**config.mk**
```make
export PLATFORM = asap7
export DESIGN_NAME = demux4_buf
export DESIGN_NICKNAME = d
export VERILOG_FILES = /design/src/rtl/demux4_buf.sv
export SDC_FILE = /design/constraint.sdc
export NUM_CORES = 1
export LEC_CHECK = 0
export ABC_CLOCK_PERIOD_IN_PS = 492
export BUFFER_PORTS_ARGS = -buffer_cell BUFx2_ASAP7_75t_R
export CORE_ASPECT_RATIO = 0.8
export CORE_MARGIN = 2.5
export CORE_UTILIZATION = 50
export CORNER = BC
export DETAILED_ROUTE_END_ITERATION = 12
export PLACE_DENSITY_LB_ADDON = 0.1
export SYNTH_ARGS = -nofsm -noshare
export SYNTH_HDL_FRONTEND = slang
export SYNTH_SLANG_ARGS = --single-unit
```
**constraint.sdc**
```tcl
# times in ps, capacitances in fF
create_clock -name clk -period 492 [get_ports clk]
set_input_delay 49.2 -clock clk [delete_from_list [all_inputs] [get_ports clk]]
set_output_delay 49.2 -clock clk [all_outputs]
set_load 1 [all_outputs]
```
**src/rtl/demux4_buf.sv**
```systemverilog
// demux4_buf: registered 1-to-4 demultiplexer.
// - One input word is steered by s into one of four single-entry holding buffers.
// - Each buffer is drained independently by its own consumer.
// - in_ready passes through a same-cycle drain, so one word per cycle can flow.
module demux4_buf #(
    parameter int WIDTH = 8
) (
    input  logic             clk,
    input  logic             rstn,
    input  logic             in_valid,
    output logic             in_ready,
    input  logic [WIDTH-1:0] d,
    input  logic [1:0]       s,
    output logic [WIDTH-1:0] y0,
    output logic [WIDTH-1:0] y1,
    output logic [WIDTH-1:0] y2,
    output logic [WIDTH-1:0] y3,
    output logic             v0,
    output logic             v1,
    output logic             v2,
    output logic             v3,
    input  logic             r0,
    input  logic             r1,
    input  logic             r2,
    input  logic             r3,
    output logic [2:0]       occ
);

    logic [3:0]       v_q;
    logic [3:0]       v_d;
    logic [WIDTH-1:0] y_q [4];
    logic [WIDTH-1:0] y_d [4];
    logic [2:0]       occ_q;
    logic [2:0]       occ_d;
    logic [3:0]       rdy;
    logic             accept;

    assign rdy = {r3, r2, r1, r0};

    // Ready when the selected buffer is empty or is being drained this cycle
    always_comb begin
        in_ready = !v_q[s] | rdy[s];
    end

    // Per-buffer next state: accept (incl. reload) beats drain beats hold;
    // occupancy is the popcount of the next valid flags so it can never wrap
    always_comb begin
        accept = in_valid & in_ready;
        occ_d  = '0;
        for (int unsigned n = 0; n < 4; n++) begin
            y_d[n] = y_q[n];
            v_d[n] = v_q[n];
            if (accept && (s == n[1:0])) begin
                y_d[n] = d;
                v_d[n] = 1'b1;
            end else if (v_q[n] && rdy[n]) begin
                v_d[n] = 1'b0;
            end
            occ_d = occ_d + {2'b00, v_d[n]};
        end
    end

    // State registers with asynchronous active-low clear
    always_ff @(posedge clk or negedge rstn) begin
        if (!rstn) begin
            v_q   <= '0;
            occ_q <= '0;
            for (int unsigned n = 0; n < 4; n++) begin
                y_q[n] <= '0;
            end
        end else begin
            v_q   <= v_d;
            occ_q <= occ_d;
            for (int unsigned n = 0; n < 4; n++) begin
                y_q[n] <= y_d[n];
            end
        end
    end

    assign y0  = y_q[0];
    assign y1  = y_q[1];
    assign y2  = y_q[2];
    assign y3  = y_q[3];
    assign v0  = v_q[0];
    assign v1  = v_q[1];
    assign v2  = v_q[2];
    assign v3  = v_q[3];
    assign occ = occ_q;

endmodule

```
==> Word-level counts from Yosys, hierarchy flattened <==
Cells that the tools add are included.
{ "word_totals": {"ff_bits": 39, "output_inout_bits": 40, "word_cells": 37} }
{ "op_classes": {"add_sub_neg": 3, "order_cmp": 1, "n_eq_ne": 3, "mux": 12, "n_bitwise": 2, "reduce_logical": 10} }
{ "op_table": {"columns": ["operator", "n"], "rows": [
  ["$mux 1", 10],
  ["$logic_and 1x1->1", 8],
  ["$bmux 1 s2", 2],
  ["$eq 2x2->1 const B", 2],
  ["$add 2x1->3", 1],
  ["$add 3x1->3", 1],
  ["$lt 2x3->1 const B", 1],
  ["$add 1x1->2", 1],
  ["$eq 2x1->1 const B", 1],
  ["$logic_not 2->1", 1],
  ["$and 1x1->1", 1],
  ["$logic_not 1->1", 1],
  ["$or 1x1->1", 1]
]} }

==> Depth between registers and ports, before layout <==
Gate-level depths: netlist of run 1.
{ "logic_depth": {"depth_word": 10, "ltp_mapped": 9, "ltp_nobuf": 7} }

==> Worst setup path before layout of run 1 <==
No wires, ideal clock.
{ "synth_path": {"path_type": "input port to flip-flop", "startpoint": "in r1", "endpoint": "reg occ_q[1], in the netlist occ[1]", "t_arrival_ps": 235.2, "required_time_ps": 476.4, "setup_slack_ps": 241.2, "path_stages": 9, "path_buffers": 2, "cell_sequence": "OR3x1 -> AND4x1 -> BUFx6f -> BUFx12f -> AO21x1 -> FAx1 -> INVx1 -> OA21x2 -> XNOR2x1"} }
{ "synth_between": {"elab_chain_len": 9, "elab_cells_between_ends": 17, "classes_between": "add/sub (3); mux (7); bitwise (2); reduce/logical (5)"} }
{ "synth_rtl": {"columns": ["item", "line", "rtl"], "rows": [
  ["from (decl)", "23", "input logic r1,"],
  ["$bmux 1 s2", "42", "in_ready = !v_q[s] | rdy[s];"],
  ["$mux 1 (not written as such)", "42", null],
  ["$or 1x1->1", "42", null],
  ["$and 1x1->1", "48", "accept = in_valid & in_ready;"],
  ["$logic_and 1x1->1", "53", "if (accept && (s == n[1:0])) begin"],
  ["$mux 1 (*)", "53", null],
  ["via v_d[1]", "30", "logic [3:0] v_d;"],
  ["$add 1x1->2 (*)", "59", "occ_d = occ_d + {2'b00, v_d[n]};"],
  ["$add 2x1->3 (*)", "59", null],
  ["$add 3x1->3 (*)", "59", null],
  ["via occ_d[1]", "34", "logic [2:0] occ_d;"],
  ["to (signal assigned)", "67", "occ_q <= '0;"],
  ["to (signal assigned)", "73", "occ_q <= occ_d;"],
  ["to (decl)", "33", "logic [2:0] occ_q;"]
]} }
The timed path passes the listed nets; every way through them passes the cells marked *. The select of a mux whose other input is x is not followed.
A chain may end at the register's enable or synchronous reset.

==> Worst setup path after layout of run 1 <==
{ "layout_path": {"startpoint": "reg v_q[1]", "endpoint": "reg occ_q[1], in the netlist occ[1]"} }
{ "layout_between": {"elab_chain_len": 10, "elab_cells_between_ends": 18, "classes_between": "add/sub (3); mux (7); bitwise (2); reduce/logical (6)"} }
{ "layout_rtl": {"columns": ["item", "line", "rtl"], "rows": [
  ["from (decl)", "29", "logic [3:0] v_q;"],
  ["from (signal assigned)", "72", "v_q <= v_d;"],
  ["$bmux 1 s2", "42", null],
  ["$mux 1 (not written as such)", "42", null],
  ["$logic_not 1->1", "42", null],
  ["$or 1x1->1", "42", null],
  ["$and 1x1->1", "48", null],
  ["$logic_and 1x1->1", "53", null],
  ["$mux 1 (*)", "53", null],
  ["via v_d[1]", "30", null],
  ["$add 1x1->2 (*)", "59", null],
  ["$add 2x1->3 (*)", "59", null],
  ["$add 3x1->3 (*)", "59", null],
  ["via occ_d[1]", "34", null]
]} }
Marked as above.

==> results.txt, run 1 <==
Setup TNS Final = 0 ps
Max-slew violation count = 0
Startpoint types = flip-flop
Hold violation total from the final report = 0
Final period util = 55.6%
Beginning of the worst register-to-register path = v_q[1]
Stage delay of the slowest cell on the critical path = 68 ps
Num CTS Buffers = 5
Pre-antenna DRT Iters = 4
Remaining design rule violation count = 0
Worst-margin pin slew = 126 ps
Count of antenna-violating nets left after detailed routing = 0
Most common cell after layout, fill and taps aside = BUFx2
M4 track demand over resource = 3.38%
Power density relative to cell area = 9170 nW/um^2
Max Freq = 3660 MHz
Largest net degree at the start of global routing = 40
Total inserted antenna cells = 0
Minimum hold slack = 22.0 ps
Ports placed on the boundary = 57
Relative max-transition margin = 60.7%
Number of instances resized during post-cts repair = 0
Min cycle time layout = 273 ps
Final Instance Area = 33.1 sq um
Most Used Layer, Global Route = M2
Post-route non-filler standard cell count = 321
Global routing M2 resource utilization = 9.90%
Congestion Overflow GR = 0
Setup slack after layout = 219 ps
Crit path kind = flip-flop to flip-flop
Max Fanout on Critical Path = 17
Core ar. = 50.3 sq um
Number of cells in the design after placement = 313
Die Ht = 11.5 microns
Iteration-0 DRC Markers = 127
Mean area per synthesized cell = 0.147 sq um
Worst setup startpoint = v_q[1]
Status = complete, no violations
Synthesized area = 26.5 sq um
TritonCTS sink count = 39
Vias post-DR = 1768
Vias in the first global route = 1672
Distinct cell type count after synthesis = 22
Later-pin clock latency in the skew report = 38 ps
CTS Hold Bufs = 0
Final HPWL from detailed placement = 448 microns
Commonest cells after routing, fill and taps aside = BUFx2, INVx1, DFFASRHQNx1, TIEHIx1, AO21x1
All-layer global routing usage = 4.61%
Worst EP arrival = 301 ps
Maximum number of buffers from clock root to sink = 2
Cell area reported after detailed placement = 32.4 sq um
DP Worst Slack = 197 ps
Sequential-to-total area share from yosys stat = 55.8%
Syn Inst Count = 180
Post-CTS Repair Setup Buffers = 0
Clock root cell = BUFx2
Leakage power = 14.5 nW
Hold-critical path depth = 2
Clock H-tree levels = 2
Growth of design area from synthesis to finish = 25.1%
Required time reported for the critical path endpoint = 520 ps
Fraction of final layout cells sized beyond drive strength 1 = 33.1%
Yosys synthesis warning count = 1
Wire length per cell = 1.75 microns
Global routing usage on M3 = 7.26%
Cell count of the worst reg-to-reg path = 7
Clock slew at reported path FFs = 25 ps
Number of storage elements in the synthesis netlist = 39
End of the worst register-to-register path = occ[1]
Area occupied by registers = 14.8 sq um
Utilization after layout = 65.9%
Max stage delay cell, worst path = AND4x1
Fillers = 302
Wire length of the first global-routing pass = 892 microns
Maximum ir drop on the vdd rail = 2.92 mV
Worst-case register-to-register setup slack = 219 ps
Placer Congestion = 0.518
Starting density of the core = 52.7%
Area used by multi-input combinational logic = 8.50 sq um
Endpoint type of the worst setup path = flip-flop
Start point of the worst min-delay path = r0
Final Net Count = 292
Port-buffer cells = 56
Worst min-delay path class = input pin to flip-flop
PnR Total Power = 0.304 mW
Row cnt = 23
Final count of negative-setup-slack endpoints = 0
Total Die Area = 151 sq um
RSZ-0062 raised after global routing = false
Total Routed Length = 561 microns
TritonCTS clock tree = done
Cell breakdown of the critical path = OR3x1, AND4x1, AO21x1, FAx1, INVx1, OA21x2, XNOR2x1
Vias per inst = 5.51
Worst Clk Skew = 3.00 ps
Die extent in x = 13.1 microns
Endpoint, Worst Hold = v_q[0]
Count of max-cap constraint violations = 0
==> synth_stat cells <==
cell type | count | area [sq um]
BUFx12f | 2 | 0.525
OR4x1 | 2 | 0.204
NOR2x1 | 18 | 1.57
AND2x2 | 6 | 0.525
BUFx6f | 4 | 0.583
FAx1 | 1 | 0.204
TIEHIx1 | 1 | 0.0437
OA211x2 | 1 | 0.117
OR3x1 | 2 | 0.175
OAI21x1 | 1 | 0.117
NOR2x2 | 1 | 0.146
DFFASRHQNx1 | 39 | 14.8
NAND2x1 | 12 | 1.05
AO21x2 | 3 | 0.306
AND4x1 | 3 | 0.306
OR2x6 | 1 | 0.175
OA21x2 | 13 | 1.33
OR2x2 | 2 | 0.175
AO21x1 | 20 | 1.75
BUFx3 | 1 | 0.0875
INVx1 | 45 | 1.97
XNOR2x1 | 2 | 0.350
==> power by group <==
part,switching [mW],total (mW),internal [mW]
sequential,0.0149,0.142,0.127
clock,0.0397,0.0711,0.0314
combinational,0.0414,0.0912,0.0498
==> area by class of cell <==
class	count	share of cell area (%)
Timing Repair Buffer	56	12.3
Tie cell	39	5.15
Tap cell	46	4.05
Clock buffer	7	2.02
Sequential cell	39	44.6
Multi-Input combinational cell	88	25.6
Clock inverter	1	0.264
Inverter	45	5.94
==> flip-flops by register name, indices dropped and copies added (netlist names) <==
register and cells:
y0 8, v_q 4, occ 3, y1 8
y3 8, y2 8
==> worst max path at each step <==
stage / end / slack [ps] / cells past startpoint
floorplan: occ[1] / 241 / 9
global placement: occ[1] / 197 / 8
detailed placement: occ[1] / 197 / 8
CTS: occ[1] / 216 / 7
global route: occ[1] / 209 / 7
finish: occ[1] / 219 / 7
==> cell families after synthesis <==
family / after synthesis / share of synthesized area, %
buf+inv: 52 / 11.9
simple gates: 47 / 16.3
flops: 39 / 55.8
compound gates: 38 / 13.6
xor+xnor: 2 / 1.32
fa+ha+maj: 1 / 0.771
other cells: 1 / 0.165
==> critical path: cells and delay by family, from the launching register on <==
kind | cells | cell delay, ps
compound gates | 2 | 49
fa+ha+maj | 1 | 53
buf+inv | 1 | 13
xor+xnor | 1 | 16
simple gates | 2 | 84
flops | 1 | 46
==> per-layer routing <==
layer	up-vias	wire, microns
M4	34	84
M2	943	210
M6	0	0
M3	110	221
M5	0	44
M7	-	0
M1	681	-
No activity file was read; power rests on OpenSTA's default activity.
==> run 2, diff against run 1 <==
- ABC_CLOCK_PERIOD_IN_PS: 492 -> 280
- clock period: 492 -> 280 ps (I/O delays scaled with it)
==> run 2 against run 1 <==
  * Die area stayed put
  * Clock skew is 0.97 ps lower
  * Clock power is 72% higher
  * Worst hold slack worse by 19 ps
  * Total power is 75% higher
  * Global-route usage hardly changed
==> results.txt, run 2 (synthesis gave the netlist of run 1 again) <==
Ports placed on the boundary = 57 (unchanged)
Port-buffer cells = 56 (unchanged)
Buffering stage count on the worst path with inverters included = 1 (unchanged)
Final Net Count = 297 (was 292)
Maximum ir drop on the vdd rail = 5.45 mV (was 2.92 mV)
Core ar. = 50.3 sq um (unchanged)
Die extent in x = 13.1 microns (unchanged)
CP top delay family = adder cells (was simple AND/OR/NAND/NOR gates)
Post-route non-filler standard cell count = 326 (was 321)
Minimum hold slack = 3.23 ps (was 22.0 ps)
Max-slew violation count = 0 (unchanged)
Starting density of the core = 52.7% (unchanged)
Fraction of final layout cells sized beyond drive strength 1 = 34.3% (was 33.1%)
Clock H-tree levels = 2 (unchanged)
Row cnt = 23 (unchanged)
Final period util = 79.7% (was 55.6%)
Status = complete, no violations (unchanged)
Commonest cells after routing, fill and taps aside = BUFx2, INVx1, DFFASRHQNx1, TIEHIx1, AO21x1 (unchanged)
Min cycle time layout = 223 ps (was 273 ps)
Crit path kind = flip-flop to flip-flop (unchanged)
Num CTS Buffers = 5 (unchanged)
Total Die Area = 151 sq um (unchanged)
Count of max-cap constraint violations = 0 (unchanged)
Relative max-transition margin = 59.1% (was 60.7%)
Most common cell after layout, fill and taps aside = BUFx2 (unchanged)
Clock root cell = BUFx2 (unchanged)
TritonCTS clock tree = done (unchanged)
Final HPWL from detailed placement = 448 microns (about the same)
Startpoint types = flip-flop (unchanged)
WL M3 = 231 microns (was 221 microns)
Post-CTS Repair Setup Buffers = 0 (unchanged)
Vias post-DR = 1819 (was 1768)
Hold violation total from the final report = 0 (unchanged)
Cell area reported after detailed placement = 32.7 sq um (was 32.4 sq um)
Pre-antenna DRT Iters = 4 (unchanged)
Max Fanout on Critical Path = 2 (was 17)
Max Freq = 4480 MHz (was 3660 MHz)
Maximum number of buffers from clock root to sink = 2 (unchanged)
CTS Hold Bufs = 1 (was 0)
Count of antenna-violating nets left after detailed routing = 0 (unchanged)
Congestion Overflow GR = 0 (unchanged)
Power density relative to cell area = 15900 nW/um^2 (was 9170 nW/um^2)
Worst-margin pin slew = 131 ps (was 126 ps)
Worst min-delay path class = input pin to flip-flop (unchanged)
Worst Clk Skew = 2.02 ps (was 3.00 ps)
Total inserted antenna cells = 0 (unchanged)
Vias in the first global route = 1742 (was 1672)
Clock slew at reported path FFs = 25 ps (about the same)
Length of routed M4 wiring = 81 microns (was 84 microns)
Remaining design rule violation count = 0 (unchanged)
DP Worst Slack = 53.5 ps (was 197 ps)
Fillers = 287 (was 302)
Leakage power = 15.0 nW (was 14.5 nW)
Cell breakdown of the critical path = OR3x1, AND4x1, AO21x1, FAx1, INVx1, OA21x2, XNOR2x1 (unchanged)
Final Instance Area = 33.5 sq um (was 33.1 sq um)
TritonCTS sink count = 39 (unchanged)
Placer Congestion = 0.506 (was 0.518)
Iteration-0 DRC Markers = 41 (was 127)
RSZ-0062 raised after global routing = false (unchanged)
Number of instances resized during post-cts repair = 0 (unchanged)
Growth of design area from synthesis to finish = 26.6% (was 25.1%)
Setup slack after layout = 56.9 ps (was 219 ps)
Endpoint type of the worst setup path = flip-flop (unchanged)
Worst EP arrival = 250 ps (was 301 ps)
Wire length per cell = 1.71 microns (was 1.75 microns)
Top layer used by detailed routing = M5 (unchanged)
Largest net degree at the start of global routing = 40 (unchanged)
Final count of negative-setup-slack endpoints = 0 (unchanged)
M2 routed wirelength after detailed routing = 194 microns (was 210 microns)
Setup TNS Final = 0 ps (unchanged)
Die Ht = 11.5 microns (unchanged)
Max stage delay cell, worst path = FAx1 (was AND4x1)
Vias per inst = 5.58 (was 5.51)
All-layer global routing usage = 4.57% (was 4.61%)
Wire length of the first global-routing pass = 882 microns (was 892 microns)
Number of cells in the design after placement = 317 (was 313)
Area occupied by registers = 14.8 sq um (unchanged)
Total Routed Length = 557 microns (was 561 microns)
Stage delay of the slowest cell on the critical path = 52 ps (was 68 ps)
Area used by multi-input combinational logic = 8.50 sq um (unchanged)
Required time reported for the critical path endpoint = 307 ps (was 520 ps)
Later-pin clock latency in the skew report = 38 ps (about the same)
run 2: cell count changes in the layout (fill, tap and decap cells not counted), sizes merged:
cell	before	now
BUF	63	69
INV	46	45
run 2: final cells by class:
class | count | area share [%]
Timing Repair Buffer | 61 | 13.4
Clock buffer | 8 | 2.22
Sequential cell | 39 | 44.1
Tie cell | 39 | 5.08
Inverter | 45 | 5.87
Tap cell | 46 | 4.00
Multi-Input combinational cell | 88 | 25.3
run 2: metal layers:
layer	up-vias	GRT usage (%)
M7	-	0
M6	0	0
M5	0	2.78
M4	35	2.92
M3	136	7.63
M2	957	9.38
M1	691	-
run 2: power breakdown:
part	internal, mW	switching (mW)	total [mW]	leakage, nW
registers	0.223	0.0253	0.248	4.53
logic	0.0884	0.0735	0.162	9.91
clock network	0.0572	0.0652	0.122	0.533
total	0.368	0.164	0.532	15.0
run 2: path summary, 6_finish.rpt:
check / slack [ps] / to / from / depth (start not counted)
worst max-delay path: 57 / occ[1] / v_q[1] / 7
worst min-delay path: 3 / y1[3] / d[3] / 2
worst max register to register: 57 / occ[1] / v_q[1] / 7
worst min register to register: 48 / y3[3] / y3[3] / 2
max in group asynchronous: 242 / occ[1] / rstn / 1
min in group asynchronous: 4 / y1[1] / rstn / 1
run 2: through the flow:
stage,utilization [%],power [mW]
after detailed placement,65.1,0.419
after global placement,65.1,0.417
after global routing,66.7,0.553
after floorplan,-,0.354
final,66.7,0.532
after CTS,66.7,0.538
